This design was run with a modified .lib file in place of the original IHP SG13G2 PDK's. Gate delays, capacitances and power were changed (see the excerpt below), so these are not the results of the original IHP SG13G2. The PDK's .lef, .gds and wire RC files are unchanged.

`config.mk`:
```
export PLATFORM = ihp-sg13g2
export DESIGN_NAME = oam_dma_ctrl
export DESIGN_NICKNAME = d
export VERILOG_FILES = /design/src/rtl/oam_dma_ctrl.sv
export SDC_FILE = /design/constraint.sdc
export NUM_CORES = 1
export LEC_CHECK = 0
export ABC_CLOCK_PERIOD_IN_PS = 800
export BUFFER_PORTS_ARGS = -buffer_cell sg13g2_buf_2
export CORE_ASPECT_RATIO = 0.7
export CORE_MARGIN = 20
export CORE_UTILIZATION = 45
export CTS_BUF_LIST = sg13g2_buf_8
export CTS_CLUSTER_SIZE = 7
export DETAILED_ROUTE_END_ITERATION = 8
export GPL_TIMING_DRIVEN = 0
export LIB_FILES = /design/modified/sg13g2_stdcell_typ_1p20V_25C.lib
export PLACE_DENSITY = 0.76
export SLEW_MARGIN = 20
export SYNTH_ARGS = -nofsm -noshare
export SYNTH_HDL_FRONTEND = slang
export SYNTH_SLANG_ARGS = --single-unit
export TNS_END_PERCENT = 50
```
`constraint.sdc`:
```
create_clock -name clk -period 0.8 [get_ports clk]
set_input_delay 0.08 -clock clk [delete_from_list [all_inputs] [get_ports clk]]
set_output_delay 0.08 -clock clk [all_outputs]
set_load 0.05 [all_outputs]
```
`src/rtl/oam_dma_ctrl.sv`:
```
// oam_dma_ctrl: 160-byte OAM DMA engine with OAM write-port arbitration and CPU read gating.
module oam_dma_ctrl #(
  parameter int BYTE_CYCLES = 4,
  parameter int START_DELAY = 4
) (
  input  logic        clk,
  input  logic        rst,
  input  logic        reg_write,
  input  logic [7:0]  d_wr,
  output logic [7:0]  reg_d_rd,
  output logic        src_rd,
  output logic [15:0] src_addr,
  input  logic [7:0]  src_d_in,
  input  logic [7:0]  cpu_oam_addr,
  input  logic        cpu_oam_write,
  input  logic [7:0]  cpu_oam_d_in,
  output logic [7:0]  cpu_oam_d_rd,
  output logic [7:0]  oam_addr,
  output logic [7:0]  oam_d,
  output logic        oam_write,
  input  logic        lcd_ena,
  input  logic [1:0]  ppu_phase,
  output logic        dma_active,
  output logic        bus_busy
);
  localparam int SW = $clog2(BYTE_CYCLES);
  localparam int DW = $clog2(START_DELAY + 1);
  typedef enum logic [1:0] {IDLE, START, XFER} state_t;
  state_t         state;
  logic [7:0]     page, idx, data_buf;
  logic [SW-1:0]  slot;
  logic [DW-1:0]  delay;
  logic           dma_wr, ppu_owns;
  always_ff @(posedge clk)
    if (!rst) begin
      state    <= IDLE;
      page     <= 8'h00;
      idx      <= 8'd0;
      slot     <= '0;
      delay    <= '0;
      data_buf <= 8'h00;
    end else if (reg_write) begin
      page  <= d_wr;
      idx   <= 8'd0;
      slot  <= '0;
      delay <= '0;
      state <= START;
    end else if (state == START) begin
      delay <= delay + DW'(1);
      if (delay == DW'(START_DELAY - 1)) begin
        state <= XFER;
        slot  <= '0;
      end
    end else if (state == XFER) begin
      if (slot == SW'(1)) data_buf <= src_d_in;
      if (slot == SW'(BYTE_CYCLES - 1)) begin
        slot  <= '0;
        idx   <= (idx == 8'd159) ? 8'd0 : idx + 8'd1;
        state <= (idx == 8'd159) ? IDLE : XFER;
      end else slot <= slot + SW'(1);
    end
  assign dma_active   = state != IDLE;
  assign bus_busy     = dma_active;
  assign reg_d_rd     = page;
  assign ppu_owns     = lcd_ena & ppu_phase[1];
  assign dma_wr       = (state == XFER) & (slot == SW'(BYTE_CYCLES - 1));
  assign src_rd       = rst & (state == XFER) & (slot == '0);
  assign src_addr     = {(page >= 8'hE0) ? page - 8'h20 : page, idx};
  // With two clocks per byte the write slot is also the capture slot, so forward the read data.
  assign oam_write    = rst & (dma_active ? dma_wr : cpu_oam_write & ~ppu_owns);
  assign oam_addr     = dma_active ? idx : cpu_oam_addr;
  assign oam_d        = dma_active ? ((slot == SW'(1)) ? src_d_in : data_buf) : d_wr;
  assign cpu_oam_d_rd = (dma_active | ppu_owns) ? 8'hFF : cpu_oam_d_in;
endmodule

```
`ihp-sg13g2_excerpts/config.mk`:
```
# From ihp-sg13g2/config.mk (excerpt)
# The design's config.mk overrides what is set with ?=.
export DONT_USE_CELLS += \
sg13g2_lgcp_1 \
sg13g2_sighold \
sg13g2_slgcp_1 \
sg13g2_dfrbp_2
export CORE_MARGIN ?= 17.5
export PLACE_DENSITY ?= 0.65
export MIN_ROUTING_LAYER    ?= Metal2
export MAX_ROUTING_LAYER    ?= Metal5
```
`ihp-sg13g2_excerpts/tech.lef`:
```
# From ihp-sg13g2/lef/sg13g2_tech.lef (excerpt)
LAYER Metal1
  TYPE ROUTING ;
  DIRECTION HORIZONTAL ;
  PITCH 0.42 ;
  WIDTH 0.16 ;
END Metal1
LAYER Metal2
  TYPE ROUTING ;
  DIRECTION VERTICAL ;
  PITCH 0.48 ;
  WIDTH 0.20 ;
END Metal2
LAYER Metal3
  TYPE ROUTING ;
  DIRECTION HORIZONTAL ;
  PITCH 0.42 ;
  WIDTH 0.20 ;
END Metal3
LAYER Metal4
  TYPE ROUTING ;
  DIRECTION VERTICAL ;
  PITCH 0.48 ;
  WIDTH 0.20 ;
END Metal4
LAYER Metal5
  TYPE ROUTING ;
  DIRECTION HORIZONTAL ;
  PITCH 0.42 ;
  WIDTH 0.20 ;
END Metal5
# From ihp-sg13g2/lef/sg13g2_stdcell.lef (excerpt)
SITE CoreSite
  CLASS CORE ;
  SIZE 0.48 BY 3.78 ;
END CoreSite
```
`ihp-sg13g2_excerpts/setRC.tcl`:
```
# From ihp-sg13g2/setRC.tcl (excerpt)
# Resistance in kohm and capacitance in pF, per um of wire. Final timing uses extracted values instead.
set_layer_rc -layer Metal2 -resistance 2.53519E-03 -capacitance 1.69121E-04
set_layer_rc -layer Metal3 -resistance 1.54329E-03 -capacitance 1.82832E-04
set_layer_rc -layer Metal4 -resistance 6.31424E-04 -capacitance 1.66454E-04
set_layer_rc -layer Metal5 -resistance 6.84051E-04 -capacitance 8.57431E-05
set_wire_rc -signal -resistance 2.07259E-03 -capacitance 1.73072E-04
set_wire_rc -clock -resistance 2.48603E-03 -capacitance 1.44812E-04
```
`ihp-sg13g2_excerpts/modified/cells.lib`:
```
/* Modified .lib (not the original IHP SG13G2 values) */
/* Excerpt of the modified library that the flow read. Cells: for some kinds of gate, the type with
   the most total area after synthesis (run 1). Some cells of the worst setup path after synthesis
   (run 1) are included. Some of that path's arcs have their delay table, with only the index points
   near the path's slews and loads. The other tables are samples, cut to their first index points.
   Other cells, attributes and tables are omitted. */
/* /design/modified/sg13g2_stdcell_typ_1p20V_25C.lib (modified) */
library (sg13g2_stdcell_typ_1p20V_25C) {
  delay_model : table_lookup;
  capacitive_load_unit (1,pf);
  leakage_power_unit : "1pW";
  time_unit : "1ns";
  voltage_unit : "1V";
  nom_voltage : 1.2;
  power_lut_template (POWER_7x7ds1) {
    variable_1 : input_transition_time;
    variable_2 : total_output_net_capacitance;
  }
  lu_table_template (TIMING_DELAY_7x7ds1) {
    variable_1 : input_net_transition;
    variable_2 : total_output_net_capacitance;
  }
  power_lut_template (passive_POWER_7x1ds1) {
    variable_1 : input_transition_time;
  }
  cell (sg13g2_a21oi_1) {
    area : 9.072;
    cell_leakage_power : 89.2921;
    pin (Y) {
      direction : "output";
      function : "!((A1*A2)+B1)";
      max_capacitance : 0.3;
      timing () {
        related_pin : "A2";
        timing_sense : negative_unate;
        timing_type : combinational;
        cell_fall (TIMING_DELAY_7x7ds1) {
          index_1 ("0.0186, 0.0966, 0.174, 0.3294");
          index_2 ("0.001, 0.0234");
          values ( \
            "0.0301712, 0.0953877", \
            "0.0500424, 0.121152", \
            "0.0631046, 0.143467", \
            "0.0812723, 0.180267" \
          );
        }
      }
      internal_power () {
        related_pin : "B1";
        rise_power (POWER_7x7ds1) {
          index_1 ("0.0186, 0.0966, 0.174");
          index_2 ("0.001, 0.0234");
          values ( \
            "0.00222683, 0.00267113", \
            "0.0021678, 0.00242401", \
            "0.00232072, 0.002348" \
          );
        }
      }
    }
    pin (A1) {
      direction : "input";
      capacitance : 0.00328517;
      rise_capacitance : 0.00325465;
      fall_capacitance : 0.00331569;
    }
    pin (A2) {
      direction : "input";
      capacitance : 0.00332394;
      rise_capacitance : 0.00337444;
      fall_capacitance : 0.00327344;
    }
    pin (B1) {
      direction : "input";
      capacitance : 0.00313734;
      rise_capacitance : 0.00321419;
      fall_capacitance : 0.00306049;
    }
  }
  cell (sg13g2_and2_1) {
    area : 9.072;
    cell_leakage_power : 123.849;
    pin (X) {
      direction : "output";
      function : "(A*B)";
      max_capacitance : 0.3;
      timing () {
        related_pin : "A";
        timing_sense : positive_unate;
        timing_type : combinational;
        cell_rise (TIMING_DELAY_7x7ds1) {
          index_1 ("0.0186, 0.0966, 0.174");
          index_2 ("0.001, 0.0234");
          values ( \
            "0.0669605, 0.136433", \
            "0.0994721, 0.169927", \
            "0.120807, 0.192097" \
          );
        }
      }
    }
    pin (A) {
      direction : "input";
      capacitance : 0.00244086;
      rise_capacitance : 0.0024426;
      fall_capacitance : 0.00243911;
    }
    pin (B) {
      direction : "input";
      capacitance : 0.00243468;
      rise_capacitance : 0.00248592;
      fall_capacitance : 0.00238343;
    }
  }
  cell (sg13g2_buf_1) {
    area : 7.2576;
    cell_leakage_power : 93.7694;
    pin (X) {
      direction : "output";
      function : "A";
      max_capacitance : 0.3;
      timing () {
        related_pin : "A";
        timing_sense : positive_unate;
        timing_type : combinational;
        cell_rise (TIMING_DELAY_7x7ds1) {
          index_1 ("0.0186, 0.0966");
          index_2 ("0.001, 0.0234");
          values ( \
            "0.0472159, 0.109549", \
            "0.0788256, 0.141767" \
          );
        }
      }
    }
    pin (A) {
      direction : "input";
      capacitance : 0.00307821;
      rise_capacitance : 0.00311811;
      fall_capacitance : 0.00303831;
    }
  }
  cell (sg13g2_dfrbpq_1) {
    area : 48.9888;
    cell_leakage_power : 454.359;
    pin (Q) {
      direction : "output";
      function : "IQ";
      max_capacitance : 0.3;
      timing () {
        related_pin : "CLK";
        timing_sense : non_unate;
        timing_type : rising_edge;
        cell_fall (TIMING_DELAY_7x7ds1) {
          index_1 ("0.0186, 0.0966");
          index_2 ("0.0234, 0.039, 0.0648");
          values ( \
            "0.125471, 0.146239, 0.180515", \
            "0.148112, 0.168962, 0.203221" \
          );
        }
      }
    }
    pin (CLK) {
      direction : "input";
      capacitance : 0.00362828;
      rise_capacitance : 0.00388985;
      fall_capacitance : 0.00332312;
      internal_power () {
        rise_power (passive_POWER_7x1ds1) {
          index_1 ("0.0186, 0.0966");
          values ( \
            "0.0121515, 0.0117266" \
          );
        }
      }
    }
    pin (D) {
      direction : "input";
      capacitance : 0.0018597;
      rise_capacitance : 0.00184648;
      fall_capacitance : 0.00187293;
    }
    pin (RESET_B) {
      direction : "input";
      capacitance : 0.00666352;
      rise_capacitance : 0.00667653;
      fall_capacitance : 0.00665268;
    }
    ff (IQ,IQN) {
      clear : "RESET_B'";
      clocked_on : "CLK";
      next_state : "D";
    }
  }
  cell (sg13g2_inv_1) {
    area : 5.4432;
    cell_leakage_power : 31.5016;
    pin (Y) {
      direction : "output";
      function : "!(A)";
      max_capacitance : 0.3;
      timing () {
        related_pin : "A";
        timing_sense : negative_unate;
        timing_type : combinational;
        cell_fall (TIMING_DELAY_7x7ds1) {
          index_1 ("0.0966, 0.174");
          index_2 ("0.0234, 0.039, 0.0648, 0.108");
          values ( \
            "0.129635, 0.17103, 0.235026, 0.339907", \
            "0.167085, 0.215789, 0.285844, 0.393771" \
          );
        }
      }
    }
    pin (A) {
      direction : "input";
      capacitance : 0.00275275;
      rise_capacitance : 0.00280243;
      fall_capacitance : 0.00270308;
    }
  }
  cell (sg13g2_mux2_1) {
    area : 18.144;
    cell_leakage_power : 108.389;
    pin (X) {
      direction : "output";
      function : "(!S*A0)+(S*A1)";
      max_capacitance : 0.3;
      timing () {
        related_pin : "A0";
        timing_sense : positive_unate;
        timing_type : combinational;
        cell_rise (TIMING_DELAY_7x7ds1) {
          index_1 ("0.0186, 0.0966");
          index_2 ("0.001, 0.0234, 0.039");
          values ( \
            "0.0528785, 0.100146, 0.129856", \
            "0.0766482, 0.124138, 0.153913" \
          );
        }
      }
    }
    pin (A0) {
      direction : "input";
      capacitance : 0.00289177;
      rise_capacitance : 0.00293593;
      fall_capacitance : 0.0028476;
    }
    pin (A1) {
      direction : "input";
      capacitance : 0.00299999;
      rise_capacitance : 0.00304398;
      fall_capacitance : 0.00295601;
    }
    pin (S) {
      direction : "input";
      capacitance : 0.00525232;
      rise_capacitance : 0.00530045;
      fall_capacitance : 0.00520419;
    }
  }
  cell (sg13g2_nand2b_1) {
    area : 9.072;
    cell_leakage_power : 83.6017;
    pin (Y) {
      direction : "output";
      function : "!(!A_N*B)";
      max_capacitance : 0.3;
      timing () {
        related_pin : "A_N";
        timing_sense : positive_unate;
        timing_type : combinational;
        cell_rise (TIMING_DELAY_7x7ds1) {
          index_1 ("0.0186, 0.0966, 0.174");
          index_2 ("0.001, 0.0234, 0.039");
          values ( \
            "0.0354211, 0.0799428, 0.109537", \
            "0.0580999, 0.10301, 0.132731", \
            "0.072403, 0.117724, 0.147398" \
          );
        }
      }
      internal_power () {
        related_pin : "B";
        rise_power (POWER_7x7ds1) {
          index_1 ("0.0186, 0.0966");
          index_2 ("0.001, 0.0234, 0.039");
          values ( \
            "0.00389082, 0.00418242, 0.00413253", \
            "0.00361531, 0.00393122, 0.00397723" \
          );
        }
      }
    }
    pin (A_N) {
      direction : "input";
      capacitance : 0.00257851;
      rise_capacitance : 0.00261291;
      fall_capacitance : 0.0025441;
    }
    pin (B) {
      direction : "input";
      capacitance : 0.00347918;
      rise_capacitance : 0.00361527;
      fall_capacitance : 0.0033431;
    }
  }
  cell (sg13g2_nor2_2) {
    area : 10.8864;
    pin (Y) {
      direction : "output";
      function : "!(A+B)";
      max_capacitance : 0.3;
      timing () {
        related_pin : "B";
        timing_sense : negative_unate;
        timing_type : combinational;
        cell_rise (TIMING_DELAY_7x7ds1) {
          index_1 ("0.0186, 0.0966");
          index_2 ("0.039, 0.0648");
          values ( \
            "0.0898845, 0.136252", \
            "0.111553, 0.158246" \
          );
        }
      }
    }
    pin (A) {
      direction : "input";
      capacitance : 0.00713808;
      rise_capacitance : 0.00708185;
      fall_capacitance : 0.00719432;
    }
    pin (B) {
      direction : "input";
      capacitance : 0.00689331;
      rise_capacitance : 0.00707388;
      fall_capacitance : 0.00671274;
    }
  }
  cell (sg13g2_nor2b_1) {
    area : 9.072;
    cell_leakage_power : 101.601;
    pin (Y) {
      direction : "output";
      function : "!(A+!B_N)";
      max_capacitance : 0.3;
    }
    pin (A) {
      direction : "input";
      capacitance : 0.00359588;
      rise_capacitance : 0.00368678;
      fall_capacitance : 0.00350498;
    }
    pin (B_N) {
      direction : "input";
      capacitance : 0.00278709;
      rise_capacitance : 0.00282424;
      fall_capacitance : 0.00274996;
    }
  }
  cell (sg13g2_o21ai_1) {
    area : 9.072;
    cell_leakage_power : 63.32;
    pin (Y) {
      direction : "output";
      function : "!((A1+A2)*B1)";
      max_capacitance : 0.3;
      timing () {
        related_pin : "A1";
        timing_sense : negative_unate;
        timing_type : combinational;
        cell_rise (TIMING_DELAY_7x7ds1) {
          index_1 ("0.0186, 0.0966");
          index_2 ("0.001, 0.0234, 0.039");
          values ( \
            "0.0441154, 0.147594, 0.218449", \
            "0.0629299, 0.168981, 0.240024" \
          );
        }
      }
    }
    pin (A1) {
      direction : "input";
      capacitance : 0.00330412;
      rise_capacitance : 0.0033949;
      fall_capacitance : 0.00321334;
    }
    pin (A2) {
      direction : "input";
      capacitance : 0.00327379;
      rise_capacitance : 0.00345699;
      fall_capacitance : 0.00309059;
    }
    pin (B1) {
      direction : "input";
      capacitance : 0.00314544;
      rise_capacitance : 0.00323363;
      fall_capacitance : 0.00305725;
    }
  }
  cell (sg13g2_or2_2) {
    area : 10.8864;
    cell_leakage_power : 94.1466;
    pin (X) {
      direction : "output";
      function : "(A+B)";
      max_capacitance : 0.6;
      timing () {
        related_pin : "A";
        timing_sense : positive_unate;
        timing_type : combinational;
        cell_rise (TIMING_DELAY_7x7ds1) {
          index_1 ("0.0186, 0.0966");
          index_2 ("0.001, 0.0468, 0.078");
          values ( \
            "0.0452726, 0.0939672, 0.123652", \
            "0.073523, 0.12274, 0.152413" \
          );
        }
      }
    }
    pin (A) {
      direction : "input";
      capacitance : 0.00248065;
      rise_capacitance : 0.00246881;
      fall_capacitance : 0.0024925;
    }
    pin (B) {
      direction : "input";
      capacitance : 0.00230647;
      rise_capacitance : 0.00235939;
      fall_capacitance : 0.00225353;
    }
  }
  cell (sg13g2_tiehi) {
    area : 7.2576;
    cell_leakage_power : 36.001;
    pin (L_HI) {
      direction : "output";
      function : "1";
    }
  }
  cell (sg13g2_xnor2_1) {
    area : 14.5152;
    cell_leakage_power : 185.029;
    pin (Y) {
      direction : "output";
      function : "!(A^B)";
      max_capacitance : 0.3;
      timing () {
        related_pin : "A";
        timing_sense : non_unate;
        timing_type : combinational;
        cell_rise (TIMING_DELAY_7x7ds1) {
          index_1 ("0.0186, 0.0966, 0.174");
          index_2 ("0.001, 0.0234, 0.039");
          values ( \
            "0.0533082, 0.182687, 0.27082", \
            "0.080299, 0.214211, 0.302701", \
            "0.0970663, 0.24144, 0.330694" \
          );
        }
      }
    }
    pin (A) {
      direction : "input";
      capacitance : 0.00640884;
      rise_capacitance : 0.00644668;
      fall_capacitance : 0.006371;
    }
    pin (B) {
      direction : "input";
      capacitance : 0.00580067;
      rise_capacitance : 0.00582496;
      fall_capacitance : 0.00577639;
    }
  }
}
```
# results with the modified .lib
Cells and area after synthesis (run 1), for the excerpt's cell types.
Cells by type: dfrbpq_1 (number 31, area of all instances 1518.7 sq um); a21oi_1 (number 32, area of all instances 290.3 sq um); nand2b_1 (number 26, area of all instances 235.9 sq um); mux2_1 (number 8, area of all instances 145.2 sq um); nor2b_1 (number 13, area of all instances 117.9 sq um); o21ai_1 (number 13, area of all instances 117.9 sq um); buf_1 (number 14, area of all instances 101.6 sq um); xnor2_1 (number 5, area of all instances 72.6 sq um); inv_1 (number 10, area of all instances 54.4 sq um); and2_1 (number 2, area of all instances 18.1 sq um); nor2_2 (number 1, area of all instances 10.9 sq um); or2_2 (number 1, area of all instances 10.9 sq um); tiehi (number 1, area of all instances 7.3 sq um); types not in the excerpt (14) (number 66, area of all instances 596.9 sq um); total (number 223, area of all instances 3298.6 sq um).

Cell delays on the worst setup path before layout (run 1). No wires, ideal clock.

Kind: reg2out. Clock arrival at the launching flip-flop: 0.0000 ns.

Arcs: dfrbpq_1 (arc CLK -> Q, edge in and out rise -> fall, input transition 0.0000 ns, fanout 6, output load 0.0253 pF, arc delay 0.1226 ns, arrival at the output 0.1226 ns); nor2_2 (arc B -> Y, edge in and out fall -> rise, input transition 0.0507 ns, fanout 10, output load 0.0427 pF, arc delay 0.1054 ns, arrival at the output 0.2280 ns); inv_1 (arc A -> Y, edge in and out rise -> fall, input transition 0.1190 ns, fanout 3, output load 0.0590 pF, arc delay 0.2350 ns, arrival at the output 0.4631 ns); a21oi_2 (arc B1 -> Y, edge in and out fall -> rise, input transition 0.2104 ns, fanout 9, output load 0.0323 pF, arc delay 0.1415 ns, arrival at the output 0.6046 ns); a21oi_1 (arc A2 -> Y, edge in and out rise -> fall, input transition 0.1248 ns, fanout 1, output load 0.0035 pF, arc delay 0.0631 ns, arrival at the output 0.6677 ns); nor2_1 (arc B -> Y, edge in and out fall -> rise, input transition 0.0364 ns, fanout 1, output load 0.0500 pF, arc delay 0.2042 ns, arrival at the output 0.8719 ns).

Arrival: 0.8719 ns. Data required time: 0.7200 ns. Path slack: -0.1519 ns.

# results with the modified .lib
==> results of run 1 <==
-- registers in the layout, indices dropped and copies added, names as in the netlist --
signal and flops:
data_buf 8, idx 8, reg_d_rd 8, delay 3, slot 2, state 2
-- logic make-up (layout without fill, tap and decap cells) --
family,after synthesis,count (layout)
muxes,8,8
xor gates and xnor gates,7,7
DFF,31,31
and+or+nand+nor,103,103
buffers and inverters,25,150
AOI/OAI and AO/OA,48,48
other,1,31
-- per-layer routing --
metal   up-vias  routed length (µm)  global-route usage
Metal3       61                4410               0.138
Metal1     1044                   -                   -
Metal5        -                   0                   0
Metal2      897                4720               0.196
Metal4        0                 279             0.00296
-- final timing paths --
check / start / endpoint / slack (ns)
worst max register to register: state[0] / data_buf[7] / -0.01
worst max-delay path: state[0] / cpu_oam_d_rd[0] / -0.09
worst min register to register: data_buf[5] / data_buf[5] / 0.19
worst min-delay path: src_d_in[1] / data_buf[1] / 0.04
-- worst max-delay path: cells and delay by family, from the launching register on --
kind,cells,cell delay [ns]
buffers and inverters,4,0.33
AND/OR/NAND/NOR,2,0.13
flip-flops,1,0.12
AO/OA/AOI/OAI,1,0.07
-- through the flow --
stage,utilization,std cells
5_1_grt,0.764,378
3_3_place_gp,0.625,342
2_1_floorplan,-,253
3_5_place_dp,0.638,354
6_report,0.764,378
4_1_cts,0.741,375
-- area by class of cell --
cell class	count	area, µm²	share of cell area
buffer	15	196	0.0370
timing repair buffer	115	1380	0.260
sequential	31	1530	0.288
clock buffer	9	212	0.0401
multi-input combinational	166	1680	0.318
tie	31	225	0.0425
clock inverter	1	5.44	0.00103
inverter	10	67.1	0.0127
-- what timing repair did --
| action | CTS | global route |
|---|---|---|
| endpoints found under the setup margin | 32 | 31 |
| endpoints found under the hold margin | 0 | 0 |
| setup buffers | 11 | 3 |
| gates resized for setup | 72 | 21 |
| pin swaps | 10 | 13 |
-- report_power, final --
part	switching [W]	internal, W
Combinational	0.000450	0.000449
Sequential	0.0000154	0.00235
Clock	0.000528	0.00115
-- cell usage in the layout, fill, tap and decap left out, types with 3 or more instances in the layout --
cell / synthesis / final
sg13g2_tiehi: 1 / 31
sg13g2_mux2_1: 8 / 8
sg13g2_dfrbpq_2: 0 / 4
sg13g2_buf_2: 0 / 67
sg13g2_buf_4: 0 / 22
sg13g2_xnor2_1: 5 / 5
sg13g2_nor2b_1: 13 / 13
sg13g2_o21ai_1: 13 / 13
sg13g2_inv_1: 10 / 10
sg13g2_buf_16: 0 / 4
sg13g2_buf_8: 1 / 21
sg13g2_nand2_1: 32 / 22
sg13g2_nand2_2: 0 / 10
sg13g2_dfrbpq_1: 31 / 27
sg13g2_nand2b_2: 1 / 5
sg13g2_buf_1: 14 / 25
sg13g2_nand4_1: 3 / 3
sg13g2_nand2b_1: 26 / 22
sg13g2_a21oi_2: 2 / 5
sg13g2_a21oi_1: 32 / 29
sg13g2_nor2_1: 12 / 11
sg13g2_nand3_1: 4 / 4
==> run_results.csv, run 1 <==
group,metric,value,unit
status,result_of_the_run,"finished with violations",
status,violations,"setup timing",
grt,globalRoute.totalOverflow,0,
die,ioPinCount,91,
worst_setup_path,arrival_time_reported_for_the_critical_path_endpoint,0.81,ns
placement,dp_slack,-0.335,ns
worst_setup_path,worst_r2r_path_depth,7,
timing,finalClockSkew,0.00200,ns
clocking,h_tree_depth,3,
clocking,cts.clk_slew.worst_paths,0.03,ns
timing,drv_fanout,0,
worst_setup_path,crit_path_cell_trace,"nor2_2 -> buf_8 -> inv_8 -> a21oi_2 -> buf_8 -> nand2b_1 -> buf_8",
clocking,ctsRootBufferMaster,"sg13g2_buf_8",
synthesis,post_synth_main_area_contributors,"sg13g2_dfrbpq_1 (46%), sg13g2_a21oi_1 (8.8%), sg13g2_nand2b_1 (7.2%), sg13g2_nand2_1 (7.0%), sg13g2_mux2_1 (4.4%)",
timing,count_of_final_hold_check_violations,0,
synthesis,compound_cell_area_share_of_the_yosys_netlist,0.137,
timing,final.min_clock_period,0.893,ns
route,vias_per_cell,5.30,
cells_and_area,final_layout_size_suffix_gt1_frac,0.384,
worst_setup_path,worstSetupStartpointType,"flop",
timing,final_max_slew_viol_count,0,
clocking,cts_tree,"done",
route,drt-pass1-iter-count,4,
die,die_w,142,µm
die,die_height,112,µm
flow_run,cap_violations,0,
grt,grt_pass1_wl,14000,µm
worst_setup_path,cpMaxStageDelayCell,"sg13g2_dfrbpq_2",
clocking,sink_count,31,
synthesis,biggest_area_consumer_among_synthesized_cells,"sg13g2_dfrbpq_1",
timing,fmax,1120,MHz
cells_and_area,final_cell_area,5290,µm²
worst_setup_path,end_kind,"primary output",
die,floorplan.rows,18,
synthesis,synthDominantCellAreaShare,0.460,
die,die_outline_area,15900,µm²
placement,dpl_cell_area,4420,µm²
die,coreArea,6920,µm²
worst_setup_path,path_max_fanout,8,
die,start_util,0.476,
clocking,numCtsBuffers,9,
placement,detailedPlacementHpwl,7240,µm
power_and_ir_drop,power.ir.vdd_worst,11000,µV
placement,io_buffer_count,89,
cells_and_area,area_growth,60.4,%
timing,whs,0.0408,ns
timing,final.period_utilization,1.12,
clocking,cts-root-to-sink-buffers,2,
clocking,skew_pair_late_insertion_delay,0.18,ns
route,drtAntennaViolNets,0,
synthesis,yosysWarnings,1,
grt,grt_use_total,0.0824,
timing,worst_tran_pin_value,0.236,ns
hold_path,holdCritPathClass,"input pin to flop",
power_and_ir_drop,finalPower,0.00494,W
cells_and_area,antenna_cells,0,
worst_setup_path,setup.worst_path.class,"flop to primary output",
worst_setup_path,crit_path_frequent_cell,"sg13g2_buf_8",
synthesis,synthFlopType,"sg13g2_dfrbpq_1",
route,drc_errors,0,
synthesis,synth_comb_area_leader,"simple AND/OR/NAND/NOR gates",
synthesis,post_synth_instance_area,3300,µm²
timing,finalWorstSetupSlack,-0.0935,ns
synthesis,synthesis.instances,223,
cells_and_area,fillers,315,
placement,gp_congestion,0.519,
synthesis,synthXorXnorAreaFrac,0.0308,
timing,setup-violations-final,28,
synthesis,post_synth_most_frequent_cells,"sg13g2_a21oi_1 (32), sg13g2_nand2_1 (32), sg13g2_dfrbpq_1 (31), sg13g2_nand2b_1 (26), sg13g2_buf_1 (14)",
cells_and_area,final_nets,418,
grt,grt_antenna_before_repair,0,
synthesis,synth_simple_gate_area_share,0.271,
synthesis,synth.area.mux_share,0.0440,
timing,rsz0062_at_grt,"true",
power_and_ir_drop,static_leakage,105,nW
grt,grt_max_degree,9,
route,detailedRoute.firstIterationViolations,85,
route,wl_per_cell,24.9,µm
grt,first_global_vias,2047,
hold_path,timing.hold.worst_path_depth,3,
timing,tns,-1.56,ns
power_and_ir_drop,power-per-cell-area,933,nW/µm²
timing,worst_slew_margin_rel,0.906,
synthesis,ys_seq_elements,31,
synthesis,synth.avg_cell_area,14.8,µm²
route,detail_route.wirelength,9410,µm
worst_setup_path,cp_slowest_stage_delay,0.12,ns
die,num_tap_cells,0,
route,detailroute.via_count,2002,
synthesis,synth.yosys.seq_area_share,0.460,
clocking,postCtsHoldBufs,0,
worst_setup_path,req_time_crit_path,0.72,ns
synthesis,synth.distinct_cells,27,
No activity file was read; power rests on OpenSTA's default activity.
==> run 2, diff against run 1 <==
CORE_UTILIZATION = 50   (was 45)
PLACE_DENSITY = 0.83   (was 0.76)
# results with the modified .lib
==> run_results.csv, run 2 (synthesis results as in run 1) <==
group,metric,value,unit
grt,grt_antenna_before_repair,0,
worst_setup_path,cp_num_buf_inv,4,
worst_setup_path,arrival_time_reported_for_the_critical_path_endpoint,0.81,ns
clocking,cts-root-to-sink-buffers,2,
worst_setup_path,cpMaxStageDelayCell,"sg13g2_dfrbpq_2",
clocking,skew_pair_late_insertion_delay,0.17,ns
die,die_w,137,µm
timing,count_of_final_hold_check_violations,0,
die,start_util,0.532,
route,wl_per_cell,26.5,µm
route,drtAntennaViolNets,0,
flow_run,cap_violations,0,
grt,grt_pass1_wl,14500,µm
worst_setup_path,worstSetupStartpointType,"flop",
route,detailroute.via_count,2048,
die,num_tap_cells,0,
grt,first_global_vias,2079,
grt,globalRoute.totalOverflow,0,
route,drc_errors,0,
clocking,sink_count,31,
timing,setup-violations-final,29,
placement,detailedPlacementHpwl,7150,µm
power_and_ir_drop,switching_share,0.200,
worst_setup_path,crit_path_cell_trace,"nor2_2 -> buf_8 -> inv_4 -> a21oi_2 -> buf_8 -> nand2b_1 -> buf_8",
power_and_ir_drop,power.clock.fraction,0.342,
die,floorplan.rows,17,
cells_and_area,layout.cells.most_common_list,"sg13g2_buf_2 (67), sg13g2_nand2_1 (32), sg13g2_tiehi (31)",
status,violations,"setup timing",
power_and_ir_drop,total_switching_power,0.000974,W
timing,worst_tran_pin_value,0.231,ns
cells_and_area,final_nets,416,
route,detail_route.wirelength,9960,µm
grt,grt_use_total,0.0921,
power_and_ir_drop,power.combinational.fraction,0.172,
power_and_ir_drop,finalPower,0.00487,W
worst_setup_path,crit_path_frequent_cell,"sg13g2_buf_8",
route,drt-pass1-iter-count,4,
clocking,cts.clk_slew.worst_paths,0.02,ns
placement,dp_slack,-0.271,ns
cells_and_area,most_common_cell_after_layout_fill_and_taps_aside,"sg13g2_buf_2",
timing,final.period_utilization,1.11,
power_and_ir_drop,power-per-cell-area,950,nW/µm²
timing,final.min_clock_period,0.892,ns
timing,finalClockSkew,0.00241,ns
route,vias_per_cell,5.45,
status,result_of_the_run,"finished with violations",
power_and_ir_drop,sequentialPowerShare,0.485,
power_and_ir_drop,internal_power,0.00389,W
timing,finalWorstSetupSlack,-0.0916,ns
clocking,cts_tree,"done",
timing,final_max_slew_viol_count,0,
worst_setup_path,end_kind,"primary output",
clocking,ctsRootBufferMaster,"sg13g2_buf_8",
die,coreArea,6200,µm²
placement,gp_congestion,0.621,
clocking,postCtsHoldBufs,0,
worst_setup_path,path_max_fanout,8,
worst_setup_path,setup.worst_path.class,"flop to primary output",
hold_path,holdCritPathClass,"input pin to flop",
placement,io_buffer_count,89,
route,detailedRoute.firstIterationViolations,137,
worst_setup_path,worst_r2r_path_depth,5,
cells_and_area,antenna_cells,0,
clocking,numCtsBuffers,9,
worst_setup_path,cp_num_cells,7,
timing,fmax,1120,MHz
cells_and_area,final_layout_size_suffix_gt1_frac,0.346,
grt,grt_max_degree,9,
power_and_ir_drop,power.ir.vdd_worst,10800,µV
power_and_ir_drop,static_leakage,82.0,nW
worst_setup_path,path_delay_family,"buffers and inverters",
timing,whs,0.0441,ns
hold_path,timing.hold.worst_path_depth,3,
timing,worst_slew_margin_rel,0.908,
die,die_outline_area,14800,µm²
clocking,h_tree_depth,3,
die,ioPinCount,91,
die,die_height,108,µm
cells_and_area,area_growth,55.4,%
timing,drv_fanout,0,
worst_setup_path,req_time_crit_path,0.72,ns
worst_setup_path,cp_slowest_stage_delay,0.13,ns
timing,rsz0062_at_grt,"true",
[run 2: power groups by stage]
| stage | combinational, W | clock [W] | sequential [W] |
|---|---|---|---|
| final | 0.000840 | 0.00167 | 0.00236 |
| after global routing | 0.000875 | 0.00175 | 0.00236 |
| after CTS | 0.000806 | 0.00169 | 0.00236 |
| after detailed placement | 0.000673 | 0 | 0.00238 |
| after global placement | 0.000647 | 0 | 0.00238 |
| after floorplan | 0.000368 | 0 | 0.00241 |
[run 2: routing by layer]
layer | global-route usage | vias to the layer above | wire length [µm]
Metal5 | 0 | - | 0
Metal2 | 0.235 | 941 | 4960
Metal4 | 0.00542 | 0 | 563
Metal1 | - | 1040 | -
Metal3 | 0.144 | 67 | 4430
[run 2: layout make-up]
class	count	area [µm²]
fillers	253	1070
multi-input cells	166	1620
plain buffers	15	165
tie cells	31	225
repair buffers	113	1320
clock inverters	1	5.44
clock buffers	9	212
flip-flops and latches	31	1530
inverters	10	59.9
[run 2: worst min-delay path: stages]
cell and delay [ns]:
sg13g2_buf_2 0.06, sg13g2_nand2_1 0.02, sg13g2_a21oi_1 0.03
[run 2: through the flow]
step,instances,area (µm²),utilization,setup TNS [ns]
4_1_cts,372,5020,0.809,-1.61
3_3_place_gp,342,4330,0.698,-0.762
3_5_place_dp,354,4420,0.712,-6.59
5_1_grt,376,5130,0.827,-3.22
6_report,376,5130,0.827,-1.69
2_1_floorplan,253,3520,-,-0.143
[run 2: path summary, 6_finish.rpt]
check              start               to  slack [ns]
min          src_d_in[6]      data_buf[6]        0.04
min reg2reg  data_buf[6]      data_buf[6]        0.18
max             state[0]  cpu_oam_d_rd[1]       -0.09
max reg2reg     state[0]         state[1]       -0.03
[run 2: repair_timing]
| action | in CTS | in global routing |
|---|---|---|
| resized for setup | 59 | 11 |
| endpoints found under the setup margin | 34 | 35 |
| setup buffers | 8 | 4 |
| pin swaps | 3 | 12 |
==> run 3, diff against run 2 <==
PLACE_DENSITY = 0.9   (was 0.83)
# results with the modified .lib
==> run_results.csv, run 3 (synthesis results as in run 1) <==
group,metric,value,unit
power_and_ir_drop,switching_share,0.213,
timing,count_of_final_hold_check_violations,0,
cells_and_area,antenna_cells,0,
timing,fmax,1070,MHz
die,ioPinCount,91,
grt,first_global_vias,2237,
worst_setup_path,critical_path.endpoint,"oam_write",
grt,grt_pass1_wl,16400,µm
clocking,skew_pair_late_insertion_delay,0.18,ns
clocking,cts_tree,"done",
route,detailroute.via_count,2302,
grt,grt_antenna_before_repair,0,
timing,whs,0.0386,ns
die,start_util,0.532,
cells_and_area,area_occupied_by_multi_input_gates,1640,µm²
cells_and_area,area_growth,60.0,%
timing,finalClockSkew,0.00556,ns
worst_setup_path,setup.worst_path.class,"flop to primary output",
timing,worst_slew_margin_rel,0.898,
placement,gp_congestion,0.636,
grt,grt_use_total,0.104,
timing,worst_tran_pin_value,0.255,ns
placement,io_buffer_count,89,
clocking,sink_count,31,
status,result_of_the_run,"finished with violations",
worst_setup_path,end_kind,"primary output",
clocking,ctsRootBufferMaster,"sg13g2_buf_8",
timing,final.min_clock_period,0.934,ns
cells_and_area,post-route-util,0.851,
die,coreArea,6200,µm²
timing,drv_fanout,0,
timing,finalWorstSetupSlack,-0.134,ns
timing,final_max_slew_viol_count,0,
die,die_w,137,µm
grt,grt_max_degree,9,
power_and_ir_drop,sequentialPowerShare,0.472,
flow_run,cap_violations,0,
die,die_height,108,µm
clocking,cts.clk_slew.worst_paths,0.03,ns
route,drtAntennaViolNets,0,
power_and_ir_drop,power.clock.fraction,0.344,
clocking,postCtsHoldBufs,0,
die,num_tap_cells,0,
worst_setup_path,worstSetupStartpointType,"flop",
clocking,cts-root-to-sink-buffers,2,
clocking,h_tree_depth,3,
power_and_ir_drop,power.ir.vdd_worst,12700,µV
power_and_ir_drop,internal_power,0.00394,W
worst_setup_path,arrival_time_reported_for_the_critical_path_endpoint,0.85,ns
route,detail_route.wirelength,11900,µm
route,drt-pass1-iter-count,4,
worst_setup_path,worst_r2r_path_depth,7,
worst_setup_path,req_time_crit_path,0.72,ns
die,die_outline_area,14800,µm²
timing,setup-violations-final,35,
status,violations,"setup timing",
placement,detailedPlacementHpwl,7080,µm
route,wl_per_cell,31.2,µm
worst_setup_path,worst_r2r_endpoint,"data_buf[7]",
grt,globalRoute.totalOverflow,0,
power_and_ir_drop,total_switching_power,0.00106,W
cells_and_area,final_layout_size_suffix_gt1_frac,0.357,
cells_and_area,final_nets,421,
power_and_ir_drop,power.combinational.fraction,0.184,
cells_and_area,sequential_cell_area,1530,µm²
worst_setup_path,critPathLaunch,"state[0]",
cells_and_area,fillers,213,
worst_setup_path,path_max_fanout,8,
route,vias_per_cell,6.04,
cells_and_area,layout.cells.most_common_list,"sg13g2_buf_2 (66), sg13g2_a21oi_1 (31), sg13g2_tiehi (31)",
die,floorplan.rows,17,
worst_setup_path,timing.reg2reg.setup_slack,-0.11,ns
clocking,numCtsBuffers,9,
worst_setup_path,r2r_start,"state[0]",
power_and_ir_drop,power-per-cell-area,948,nW/µm²
cells_and_area,most_common_cell_after_layout_fill_and_taps_aside,"sg13g2_buf_2",
hold_path,holdCritPathClass,"input pin to flop",
route,detailedRoute.firstIterationViolations,233,
power_and_ir_drop,static_leakage,83.3,nW
route,drc_errors,0,
timing,final.period_utilization,1.17,
timing,rsz0062_at_grt,"true",
==> run 3: cell count changes in the layout (fill, tap and decap cells not counted), moves of 3 or more <==
cell / change
sg13g2_buf_16: +3
sg13g2_buf_1: +4
sg13g2_nand2_2: +7
sg13g2_nand2_1: -7
==> run 3: area by class of cell <==
cell class / count / area share
sequential: 31 / 0.289
clock buffer: 9 / 0.0402
buffer: 15 / 0.0413
timing repair buffer: 118 / 0.263
multi-input combinational: 166 / 0.310
inverter: 10 / 0.0127
clock inverter: 1 / 0.00103
tie: 31 / 0.0426
==> run 3: layer usage <==
layer,vias up,routed length (µm),global-route usage
Metal2,1085,5710,0.278
Metal4,2,1070,0.00982
Metal5,-,6,0
Metal3,166,5100,0.153
Metal1,1049,-,-
==> run 3: worst min-delay path by stage <==
stage | startpoint | end | cells after the start
after detailed placement | data_buf[0] | data_buf[0] | 2
after floorplan | src_d_in[0] | data_buf[0] | 2
final | src_d_in[6] | data_buf[6] | 3
after global routing | src_d_in[3] | data_buf[3] | 3
after CTS | src_d_in[5] | data_buf[5] | 3
after global placement | data_buf[6] | data_buf[6] | 2
==> run 3: critical path, cell delays in order, from the launching register on <==
cell             delay, ns
sg13g2_dfrbpq_2       0.12
sg13g2_nor2_2         0.06
sg13g2_buf_8          0.11
sg13g2_inv_8          0.03
sg13g2_a21oi_2        0.06
sg13g2_buf_8          0.09
sg13g2_a21oi_2        0.04
sg13g2_nor2_2         0.05
sg13g2_buf_8          0.09
==> run 3: through the flow <==
stage / total power [W] / std cells / worst slack (ns) / TNS, ns / area [µm²]
floorplan: 0.00278 / 253 / -0.0178 / -0.143 / 3520
global placement: 0.00303 / 342 / -0.101 / -0.925 / 4330
detailed placement: 0.00305 / 354 / -0.323 / -7.42 / 4420
CTS: 0.00490 / 378 / -0.111 / -1.88 / 5100
global route: 0.00510 / 381 / -0.185 / -4.65 / 5280
finish: 0.00501 / 381 / -0.134 / -2.87 / 5280
==> run 3: power groups by stage <==
stage / combinational, W / clock (W) / sequential (W)
6_report: 0.000921 / 0.00172 / 0.00236
5_1_grt: 0.000954 / 0.00179 / 0.00236
4_1_cts: 0.000839 / 0.00170 / 0.00236
3_5_place_dp: 0.000673 / 0 / 0.00238
3_3_place_gp: 0.000648 / 0 / 0.00238
2_1_floorplan: 0.000368 / 0 / 0.00241
==> run 3: what timing repair did <==
item,in CTS,in global routing
endpoints found under the hold margin,0,0
pin swaps,6,13
resized for setup,62,20
setup endpoints to repair,32,38
setup buffers,14,5
